$ cat src/rtl/instr_stream_gen.sv
// instr_stream_gen
//   Pseudo-random MIPS instruction word source. Draws one of the 55 supported
//   instructions per word from a 32-bit Galois LFSR and offers it over a
//   valid/ready handshake. It is the stimulus for the fetch-side legality checker.
//
// Parameters
//   SEED   initial LFSR state loaded on start (0 is replaced by 1)
//   LEN_W  width of length / emitted
//
// Ports
//   clk       in   clock, rising edge
//   reset     in   synchronous active-high reset
//   start     in   begin a run (only looked at in IDLE)
//   length    in   words to emit, captured with start
//   valid     out  instr holds a word to transfer
//   ready     in   consumer accepts the word this cycle
//   instr     out  instruction word
//   op_index  out  index 0..54 of the instruction (63 for an injected word)
//   illegal   out  current word is a deliberately unsupported encoding
//   emitted   out  words transferred in the current run
//   done      out  one-cycle pulse when a run ends
//
// Build option
//   INSTR_GEN_ILLEGAL_INJECT_EN  when defined, every 16th word of a run is
//   replaced by an opcode-63 encoding and flagged on illegal.
//
// state | meaning
// ------+-----------------------------------------------
// IDLE  | waiting for start
// RUN   | offering words until emitted reaches length
// DONE  | one cycle, done pulse high, then back to IDLE

module instr_stream_gen #(
  parameter logic [31:0] SEED  = 32'h0000_0001,
  parameter int          LEN_W = 16
) (
  input  logic             clk,
  input  logic             reset,
  input  logic             start,
  input  logic [LEN_W-1:0] length,
  output logic             valid,
  input  logic             ready,
  output logic [31:0]      instr,
  output logic [5:0]       op_index,
  output logic             illegal,
  output logic [LEN_W-1:0] emitted,
  output logic             done
);

  localparam logic [31:0] SEED_EFF  = (SEED == 32'h0) ? 32'h1 : SEED;
  localparam logic [31:0] LFSR_MASK = 32'h8020_0003;

  typedef enum logic [1:0] {
    S_IDLE,
    S_RUN,
    S_DONE
  } state_t;

  state_t           state;
  logic [31:0]      lfsr;
  logic [31:0]      lfsr_next;
  logic [LEN_W-1:0] len_q;
  logic [LEN_W-1:0] emitted_inc;
  logic [5:0]       k_raw;
  logic [5:0]       k;
  logic [31:0]      word;
  logic             inject;

  function automatic logic [5:0] special_funct(input logic [5:0] idx);
    case (idx)
      6'd0:    return 6'h20; // add
      6'd1:    return 6'h21; // addu
      6'd2:    return 6'h24; // and
      6'd3:    return 6'h1A; // div
      6'd4:    return 6'h1B; // divu
      6'd5:    return 6'h09; // jalr
      6'd6:    return 6'h08; // jr
      6'd7:    return 6'h10; // mfhi
      6'd8:    return 6'h12; // mflo
      6'd9:    return 6'h11; // mthi
      6'd10:   return 6'h13; // mtlo
      6'd11:   return 6'h18; // mult
      6'd12:   return 6'h19; // multu
      6'd13:   return 6'h27; // nor
      6'd14:   return 6'h25; // or
      6'd15:   return 6'h00; // sll
      6'd16:   return 6'h04; // sllv
      6'd17:   return 6'h2A; // slt
      6'd18:   return 6'h2B; // sltu
      6'd19:   return 6'h03; // sra
      6'd20:   return 6'h07; // srav
      6'd21:   return 6'h02; // srl
      6'd22:   return 6'h06; // srlv
      6'd23:   return 6'h22; // sub
      6'd24:   return 6'h23; // subu
      6'd25:   return 6'h26; // xor
      default: return 6'h00;
    endcase
  endfunction

  function automatic logic [5:0] itype_opcode(input logic [5:0] idx);
    case (idx)
      6'd33:   return 6'b001000; // addi
      6'd34:   return 6'b001001; // addiu
      6'd35:   return 6'b001100; // andi
      6'd36:   return 6'b000100; // beq
      6'd37:   return 6'b000111; // bgtz
      6'd38:   return 6'b000110; // blez
      6'd39:   return 6'b000101; // bne
      6'd40:   return 6'b000010; // j
      6'd41:   return 6'b000011; // jal
      6'd42:   return 6'b100000; // lb
      6'd43:   return 6'b100100; // lbu
      6'd44:   return 6'b100001; // lh
      6'd45:   return 6'b100101; // lhu
      6'd46:   return 6'b001111; // lui
      6'd47:   return 6'b100011; // lw
      6'd48:   return 6'b001101; // ori
      6'd49:   return 6'b101000; // sb
      6'd50:   return 6'b101001; // sh
      6'd51:   return 6'b001010; // slti
      6'd52:   return 6'b001011; // sltiu
      6'd53:   return 6'b101011; // sw
      6'd54:   return 6'b001110; // xori
      default: return 6'b001000;
    endcase
  endfunction

  // Galois step, shift right, feedback from bit 0.
  assign lfsr_next   = (lfsr >> 1) ^ (lfsr[0] ? LFSR_MASK : 32'h0);
  assign emitted_inc = emitted + {{(LEN_W-1){1'b0}}, 1'b1};

  // 64 raw values folded onto 55: values 55..63 alias onto 0..8.
  assign k_raw = lfsr[5:0];
  assign k     = (k_raw >= 6'd55) ? (k_raw - 6'd55) : k_raw;

  always_comb begin
    word = 32'h0;
    if (k <= 6'd25) begin
      // shamt only carries LFSR bits for the immediate shifts
      if (k == 6'd15 || k == 6'd19 || k == 6'd21)
        word = {6'b000000, lfsr[25:11], lfsr[10:6], special_funct(k)};
      else
        word = {6'b000000, lfsr[25:11], 5'b00000, special_funct(k)};
    end else if (k <= 6'd29) begin
      case (k)
        6'd26:   word = {6'b000001, lfsr[25:21], 5'b00001, lfsr[15:0]}; // bgez
        6'd27:   word = {6'b000001, lfsr[25:21], 5'b10001, lfsr[15:0]}; // bgezal
        6'd28:   word = {6'b000001, lfsr[25:21], 5'b00000, lfsr[15:0]}; // bltz
        default: word = {6'b000001, lfsr[25:21], 5'b10000, lfsr[15:0]}; // bltzal
      endcase
    end else if (k == 6'd30) begin
      word = {6'b010000, 5'b00000, lfsr[20:11], 11'h000};              // mfc0
    end else if (k == 6'd31) begin
      word = {6'b010000, 5'b00100, lfsr[20:11], 11'h000};              // mtc0
    end else if (k == 6'd32) begin
      word = 32'h4200_0018;                                            // eret
    end else begin
      word = {itype_opcode(k), lfsr[25:0]};
    end
  end

`ifdef INSTR_GEN_ILLEGAL_INJECT_EN
  // Every 16th word of a run (emitted = 15, 31, ...) is replaced.
  assign inject = valid && (emitted[3:0] == 4'hF);
`else
  assign inject = 1'b0;
`endif

  assign instr    = inject ? {6'b111111, lfsr[25:0]} : word;
  assign op_index = inject ? 6'd63 : k;
  assign illegal  = inject;

  always_ff @(posedge clk) begin
    if (reset) begin
      state   <= S_IDLE;
      lfsr    <= SEED_EFF;
      len_q   <= '0;
      emitted <= '0;
      valid   <= 1'b0;
      done    <= 1'b0;
    end else begin
      case (state)
        S_IDLE: begin
          done <= 1'b0;
          if (start) begin
            lfsr    <= SEED_EFF;
            len_q   <= length;
            emitted <= '0;
            if (length != '0) begin
              state <= S_RUN;
              valid <= 1'b1;
            end else begin
              state <= S_DONE;
              done  <= 1'b1;
            end
          end
        end
        S_RUN: begin
          if (valid && ready) begin
            lfsr    <= lfsr_next;
            emitted <= emitted_inc;
            if (emitted_inc == len_q) begin
              state <= S_DONE;
              valid <= 1'b0;
              done  <= 1'b1;
            end
          end
        end
        S_DONE: begin
          done  <= 1'b0;
          state <= S_IDLE;
        end
        default: begin
          state <= S_IDLE;
          valid <= 1'b0;
          done  <= 1'b0;
        end
      endcase
    end
  end

endmodule

$ cat config.mk
export PLATFORM = asap7
export DESIGN_NAME = instr_stream_gen
export DESIGN_NICKNAME = d
export VERILOG_FILES = /design/src/rtl/instr_stream_gen.sv
export SDC_FILE = /design/constraint.sdc
export NUM_CORES = 1
export LEC_CHECK = 0
export BUFFER_PORTS_ARGS = -buffer_cell BUFx3_ASAP7_75t_R
export CAP_MARGIN = 10
export CORE_MARGIN = 1.2
export CORE_UTILIZATION = 40
export CORNER = BC
export DETAILED_ROUTE_END_ITERATION = 7
export PLACE_DENSITY_LB_ADDON = 0.1
export RECOVER_POWER = 100
export SKIP_LAST_GASP = 1
export SLEW_MARGIN = 5
export SYNTH_ARGS = -nofsm -noshare
export SYNTH_HDL_FRONTEND = slang
export SYNTH_SLANG_ARGS = --single-unit
$ cat constraint.sdc
# times in ps, capacitances in fF
create_clock -name clk -period 360 [get_ports clk]
set_clock_uncertainty 15 [all_clocks]
set_input_delay 0 -clock clk [delete_from_list [all_inputs] [get_ports clk]]
set_output_delay 0 -clock clk [all_outputs]
set_load 5 [all_outputs]
==> impl_metrics.ini, run 1 <==
[status]
status = completed

[worst_setup_path]
timing.rr.end = state[1]
crit_fanout = 8
path_class = register to register
worst-endpoint-required_ps = 384
crit_chain = OR5x1 > OR4x1 > OR3x1 > AO33x2 > OR5x1 > OAI21x1 > OA211x2 > BUFx2
cp-end-kind = register
reg2reg_setup_slack_ps = 33
reg2reg_depth = 8
r2r_start = emitted[1]
crit_path_max_incr_delay_ps = 53
cp-start-kind = register
critPathMostFrequentCell = OR5x1
crit_path_top_delay_cell = DFFHQNx1
cp.arrival_ps = 351

[sta]
drv_slew = 0
rsz0062_at_grt = no
finalCritPeriodShare_pct = 90.8
post-route-worst-setup-slack_ps = 33.1
finalHoldViolCount = 0
final.min_clock_period_ps = 327
tightest_slew_ps = 118
slew_headroom_pct = 63.2
setup_tns_ps = 0
finalSetupViolations = 0
timing.fmax_mhz = 3060

[synth]
synth.most_common_cell = DFFHQNx1
synthArstFlopShare_pct = 0
yosysTopAreaCell = DFFHQNx1
netlist_top_cells_count = DFFHQNx1, NOR2x1, AO21x1, OR3x1, BUFx2
synth-seq-cells = 68
synth_nets = 591
synth.top_cell.area_share_pct = 29.6
avgSynthCellArea_um2 = 0.117
ys_warn_count = 1
synth_cells = 571
yosys_most_used_dff = DFFHQNx1
synth.area.top_cells = DFFHQNx1, OA21x2, NOR2x1
synth_cell_type_count = 33
yosysSeqAreaShare_pct = 29.6
syn_area_um2 = 67.1

[die]
core_area_um2 = 163
initial_core_util_pct = 41.1
dieArea_um2 = 236
fp.dieH_um = 15.3
row_count = 47
ios = 77
die_w_um = 15.3

[routing]
routedWlPerCell_um = 1.99
wl_m2_um = 615
antenna_left = 0
first_pass_iters = 4
wl_m3_um = 780
wl_m4_um = 129
vias = 5514
route.detailed.drc = 0
wl_um = 1560
via_per_inst = 7.03
drtIter0Drc = 169

[global_route]
grt_max_degree = 37
grt_pass1_wl_um = 2470
first_global_vias = 5113
overflow = 0
grt_use_total_pct = 8.17

[clocking]
cts-buffers-inserted = 9
clock_path_buffers = 2
cts_tree = built
clk_pin_slew_ps = 16
cts-root-buf = BUFx4
clock-sinks = 68
clock_latency_ps = 47
htreeDepth = 3
post_cts_resized = 0

[job]
cap_violations = 0

[hold_path]
hold_end = emitted[1]
min_path_type = primary input to register
hold_path.startpoint = reset
whs_path_depth = 4

[finish]
antenna_cells = 0
drive_gt1_share_pct = 43.6
area.growth.synth_to_final_pct = 19.6
fillCellCount = 903
final_nets = 706
final_util_pct = 49.2

[power]
power.density_nw_per_um2 = 9070
peakVddDrop_mv = 3.00
power.total_uw = 727
leakagePower_uw = 0.0556

[place]
place_congestion = 0.527
io_buffers = 75
hpwl_um = 1080
post-place-ws_ps = 52.4
[where the power goes]
| part | internal, uW | switching, uW | leakage [uW] |
|---|---|---|---|
| sequential | 296 | 8.46 | 0.0111 |
| clock | 193 | 105 | 0.00233 |
| combinational | 60.5 | 64.8 | 0.0421 |
[final cells by class]
class,instances,area [um^2],share of cell area (%)
clock buffers,15,2.57,3.20
inverters,43,1.88,2.35
multi-input cells,410,41.6,51.8
flip-flops and latches,68,19.8,24.7
well taps,94,2.74,3.42
tie cells,1,0.0437,0.0545
repair buffers,153,11.6,14.5
[critical path, delay by kind of cell, from the launching register on]
kind            cells  cell delay (ps)
compound gates      3               72
flops               1               53
simple gates        4              163
buf+inv             1               13
[worst max-delay path by stage]
stage	startpoint	endpoint	slack, ps	cells after the start
2_1_floorplan	emitted[0]	state[1]	55	9
3_3_place_gp	emitted[1]	state[1]	55	7
3_5_place_dp	emitted[1]	state[1]	52	7
4_1_cts	emitted[1]	state[1]	42	8
5_1_grt	emitted[1]	state[1]	26	8
6_report	emitted[1]	state[1]	33	8
[cells in the final DEF (no fill, tap or decap), types with 8 or more instances in the layout]
cell / netlist / final
AND2x2: 28 / 28
AND3x1: 23 / 23
AO21x1: 52 / 52
AO221x1: 8 / 8
AO32x1: 13 / 13
AOI21x1: 14 / 14
BUFx2: 47 / 124
BUFx3: 0 / 30
BUFx4: 0 / 9
DFFHQNx1: 68 / 68
INVx1: 43 / 43
NAND2x1: 28 / 28
NOR2x1: 53 / 53
OA211x2: 22 / 22
OA21x2: 46 / 46
OAI21x1: 10 / 10
OR2x2: 8 / 8
OR3x1: 52 / 53
OR4x1: 8 / 9
XNOR2x2: 14 / 14
XOR2x2: 9 / 9
[state kept, by name, indices dropped and copies added (netlist names)]
signal and count:
lfsr 32, emitted 16, len_q 16, state 2, valid 1, done 1
[per-layer routing]
| metal | up-vias | track usage [%] | share of wire [%] |
|---|---|---|---|
| M7 | - | 0 | 0 |
| M6 | 0 | 0 | 0 |
| M5 | 0 | 2.14 | 2.4 |
| M4 | 47 | 2.21 | 8.2 |
| M3 | 286 | 17.1 | 50 |
| M2 | 2961 | 18.0 | 39 |
| M1 | 2220 | - | - |
[cell families after synthesis]
| group | after synthesis | share of synthesized area [%] |
|---|---|---|
| other | 1 | 0.0652 |
| buffers and inverters | 92 | 8.35 |
| AOI/OAI and AO/OA | 176 | 28.2 |
| DFF | 68 | 29.6 |
| and+or+nand+nor | 211 | 28.3 |
| xor gates and xnor gates | 23 | 5.50 |
[repair_timing]
item / in CTS / in global routing
hold endpoints to repair: 54 / 0
hold buffers: 64 / 0
setup buffers: 0 / 0
[through the flow]
| step | instance area [um^2] | cells | hold WS (ps) |
|---|---|---|---|
| after floorplan | 67.1 | 571 | -3.92 |
| final | 80.2 | 784 | 1.84 |
| after global placement | 73.9 | 705 | 7.29 |
| after detailed placement | 73.9 | 705 | 7.55 |
| after global routing | 80.2 | 784 | 1.73 |
| after CTS | 81.2 | 784 | 0.557 |
No activity file was read; power rests on OpenSTA's default activity.
==> run 2: changes to the inputs <==
Settings changed: CORE_UTILIZATION 40 to 27, SETUP_SLACK_MARGIN from default to 15.0.
==> run 2 against run 1 <==
Final area is 0.98% higher. Final cell count is 3.3% higher. Sequential power hardly changed. Sequential share of layout area is 0.24 points lower. Non-clock buffer count is 5 higher. Clock-buffer cell count is 3 lower. Worst setup slack better by 0.49 ps.
==> impl_metrics.ini, run 2 (synthesized netlist as in run 1, its figures left out) <==
[power]
leakagePower_uw = 0.0553
pwr-share-comb_pct = 18.5
power.density_nw_per_um2 = 8610
p_sw_uw = 197
peakVddDrop_mv = 2.56
p_int_uw = 500
power_frac_clock_pct = 38.0
seqPwrFrac_pct = 43.5
power.total_uw = 697
switching_share_pct = 28.3

[global_route]
first_global_vias = 5325
overflow = 0
grt_max_degree = 35
grt_use_total_pct = 6.57
grt_pass1_wl_um = 2760

[place]
hpwl_um = 1200
io_buffers = 75
place_area_um2 = 74.4
place_congestion = 0.542

[sta]
setup_tns_ps = 0
final.min_clock_period_ps = 326
slew_headroom_pct = 52.1
drv_slew = 0
whs_ps = 2.04
finalHoldViolCount = 0
tightest_slew_ps = 153
finalCritPeriodShare_pct = 90.7
finalSetupViolations = 0
timing.fmax_mhz = 3060
rsz0062_at_grt = no

[clocking]
clk_pin_slew_ps = 18
clock_path_buffers = 2
htreeDepth = 3
clock_latency_ps = 48
cts_tree = built
cts-buffers-inserted = 9
cts-root-buf = BUFx4
clock-sinks = 68

[finish]
top_register = lfsr
area.growth.synth_to_final_pct = 20.8
antenna_cells = 0
layout_commonest_cell = BUFx2
final_util_pct = 33.5
drive_gt1_share_pct = 44.1
fin_area_um2 = 81.0
reg_top3 = lfsr: 32 flops, emitted: 16 flops, len_q: 16 flops
final_nets = 711
largest_reg_flops = 32
final_cell_mix = BUFx2, DFFHQNx1, OR3x1, NOR2x1, AO21x1

[die]
die_w_um = 18.2
core_area_um2 = 242
ios = 77
fp.dieH_um = 18.2
initial_core_util_pct = 27.7
row_count = 57
dieArea_um2 = 330

[routing]
route.detailed.drc = 0
routedWlPerCell_um = 2.20
wl_um = 1780
antenna_left = 0
vias = 5621
drtIter0Drc = 99
via_per_inst = 6.94
first_pass_iters = 3

[status]
status = completed

[worst_setup_path]
cp.arrival_ps = 353
cp-end-kind = register
crit_fanout = 8
worst-endpoint-required_ps = 386
path_class = register to register
cp-start-kind = register

[job]
cap_violations = 0

[hold_path]
min_path_type = primary input to register
==> run 2: changes by cell type in the layout (fill, tap and decap cells not counted), sizes merged <==
cell | before | now
INV | 43 | 46
BUF | 168 | 170
CKINVDC | 0 | 1
==> run 2: layout make-up <==
cell class | count | area (um^2)
clock inverters | 4 | 0.612
clock buffers | 12 | 1.82
inverters | 43 | 1.88
multi-input cells | 410 | 41.6
well taps | 114 | 3.32
fillers | 1228 | 161
flip-flops and latches | 68 | 19.8
tie cells | 1 | 0.0437
repair buffers | 158 | 11.9
==> run 2: worst max-delay path, cell delays in order (launching register included) <==
cell and delay [ps]:
DFFHQNx1 54, OR5x1 45, OR4x1 44, OR3x1 38
AO33x2 34, OR5x1 37, OAI21x1 16, OA211x2 22
BUFx2 13
==> run 2: power groups by stage <==
stage               Combinational (uW)  Sequential [uW]  Clock, uW
floorplan                         92.7              313          0
global placement                   112              315          0
detailed placement                 113              315          0
CTS                                132              304        268
global route                       136              304        278
finish                             129              303        265
==> run 2: final timing paths <==
| kind | startpoint | end | slack [ps] | depth (start not counted) |
|---|---|---|---|---|
| max | emitted[1] | state[1] | 34 | 8 |
| min | reset | lfsr[0] | 2 | 6 |
| max reg2reg | emitted[1] | state[1] | 34 | 8 |
| min reg2reg | done | done | 32 | 2 |
==> run 2: what timing repair did <==
| action | 4_1_cts | 5_1_grt |
|---|---|---|
| hold endpoints to repair | 53 | 0 |
| setup buffers | 0 | 0 |
| gates resized for setup | 0 | 0 |
| hold buffers | 70 | 0 |
| setup endpoints to repair | 0 | 0 |
==> run 2: per-layer routing <==
metal	GRT usage [%]	wire length (um)	part of all wire (%)
M7	0	0	0
M6	0	0	0
M5	1.49	28	1.6
M4	1.82	98	5.5
M3	13.7	905	51
M2	14.8	752	42
==> run 2: metrics by stage <==
step | setup WS (ps) | instances
global route | 26.2 | 810
floorplan | 54.7 | 571
detailed placement | 52.2 | 724
finish | 33.6 | 810
global placement | 55.5 | 724
CTS | 43.2 | 810
==> run 3: changes to the inputs <==
--- a/constraint.sdc
+++ b/constraint.sdc
@@ -4,3 +4,3 @@
 set_input_delay 0 -clock clk [delete_from_list [all_inputs] [get_ports clk]]
 set_output_delay 0 -clock clk [all_outputs]
-set_load 5 [all_outputs]
+set_load 0.5 [all_outputs]
==> run 3 against run 2 <==
Final area is the same. Register-to-register slack about the same. Global-route usage unchanged. Final cell count unchanged. Die area unchanged. Clock power about the same. Combinational power shrank 4%. Largest power group unchanged.
==> impl_metrics.ini, run 3 (synthesized netlist as in run 1, its figures left out) <==
[status]
status = completed

[global_route]
grt_max_degree = 35
overflow = 0
first_global_vias = 5325
grt_pass1_wl_um = 2760
grt_use_total_pct = 6.57

[routing]
first_pass_iters = 3
route.detailed.drc = 0
wl_m2_um = 753
vias = 5621
wl_m4_um = 98
via_per_inst = 6.94
drtIter0Drc = 99
routedWlPerCell_um = 2.20
antenna_left = 0
routed.top_layer = M5
wl_um = 1780
wl_m3_um = 905

[sta]
finalCritPeriodShare_pct = 90.7
timing.fmax_mhz = 3060
rsz0062_at_grt = no
finalHoldViolCount = 0
final.min_clock_period_ps = 326
slew_headroom_pct = 52.1
tightest_slew_ps = 153
setup_tns_ps = 0
finalSetupViolations = 0
whs_ps = 2.04
drv_slew = 0

[clocking]
cts_tree = built
clock_latency_ps = 48
cts-root-buf = BUFx4
clock_path_buffers = 2
clk_pin_slew_ps = 18
cts-buffers-inserted = 9
ctsHoldBuffers = 70
post_cts_resized = 0
htreeDepth = 3
clock-sinks = 68
cts_setup_buffers = 0

[die]
row_count = 57
fp.dieH_um = 18.2
core_area_um2 = 242
dieArea_um2 = 330
die_w_um = 18.2
ios = 77
initial_core_util_pct = 27.7

[finish]
multi_input_area_um2 = 41.6
antenna_cells = 0
largest_reg_flops = 32
area.growth.synth_to_final_pct = 20.8
fillCellCount = 1229
top_register = lfsr
drive_gt1_share_pct = 44.1
layout_commonest_cell = BUFx2
reg_top3 = lfsr: 32 flops, emitted: 16 flops, len_q: 16 flops
final-seq-area_um2 = 19.8
final_cell_mix = BUFx2, DFFHQNx1, OR3x1, NOR2x1, AO21x1
final_util_pct = 33.5
final_nets = 711
stdcell_count = 810

[power]
power.total_uw = 693
peakVddDrop_mv = 2.56
leakagePower_uw = 0.0553
power.density_nw_per_um2 = 8550

[worst_setup_path]
worst-endpoint-required_ps = 386
cp-start-kind = register
cp.arrival_ps = 353
crit_fanout = 8
path_class = register to register
cp-end-kind = register

[job]
cap_violations = 0

[place]
place_congestion = 0.542
io_buffers = 75
dp.cells = 724
hpwl_um = 1200

[hold_path]
min_path_type = primary input to register
## run 3: worst max-delay path, stage by stage (launching register included)
cell	delay [ps]
DFFHQNx1	54
OR5x1	45
OR4x1	44
OR3x1	38
AO33x2	34
OR5x1	37
OAI21x1	16
OA211x2	22
BUFx2	13
## run 3: routing by layer
metal	up-vias	track usage, %
M5	0	1.49
M1	2231	-
M3	225	13.7
M2	3120	14.8
M6	0	0
M4	45	1.82
M7	-	0
## run 3: report_power, final
group          total (uW)  internal, uW  switching [uW]  leakage (uW)
Clock                 265           143             122       0.00192
Sequential            303           295            8.14        0.0111
Combinational         124          61.8            62.4        0.0423
## run 3: cell type report
cell class,count,area share [%]
multi-input cells,410,51.3
clock inverters,4,0.756
repair buffers,158,14.7
clock buffers,12,2.25
well taps,114,4.10
tie cells,1,0.0540
flip-flops and latches,68,24.5
inverters,43,2.32
## run 3: final timing paths
kind	startpoint	to	slack, ps	depth (start not counted)
worst max register to register	emitted[1]	state[1]	34	8
worst max-delay path	emitted[1]	state[1]	34	8
worst min-delay path	reset	lfsr[0]	2	6
worst min register to register	done	done	32	2
## run 3: per-stage QoR
stage | setup slack (ps) | cell area, um^2
after floorplan | 54.7 | 67.1
after global placement | 55.5 | 74.4
after detailed placement | 52.2 | 74.4
after CTS | 43.2 | 82.0
after global routing | 26.2 | 81.0
final | 33.6 | 81.0
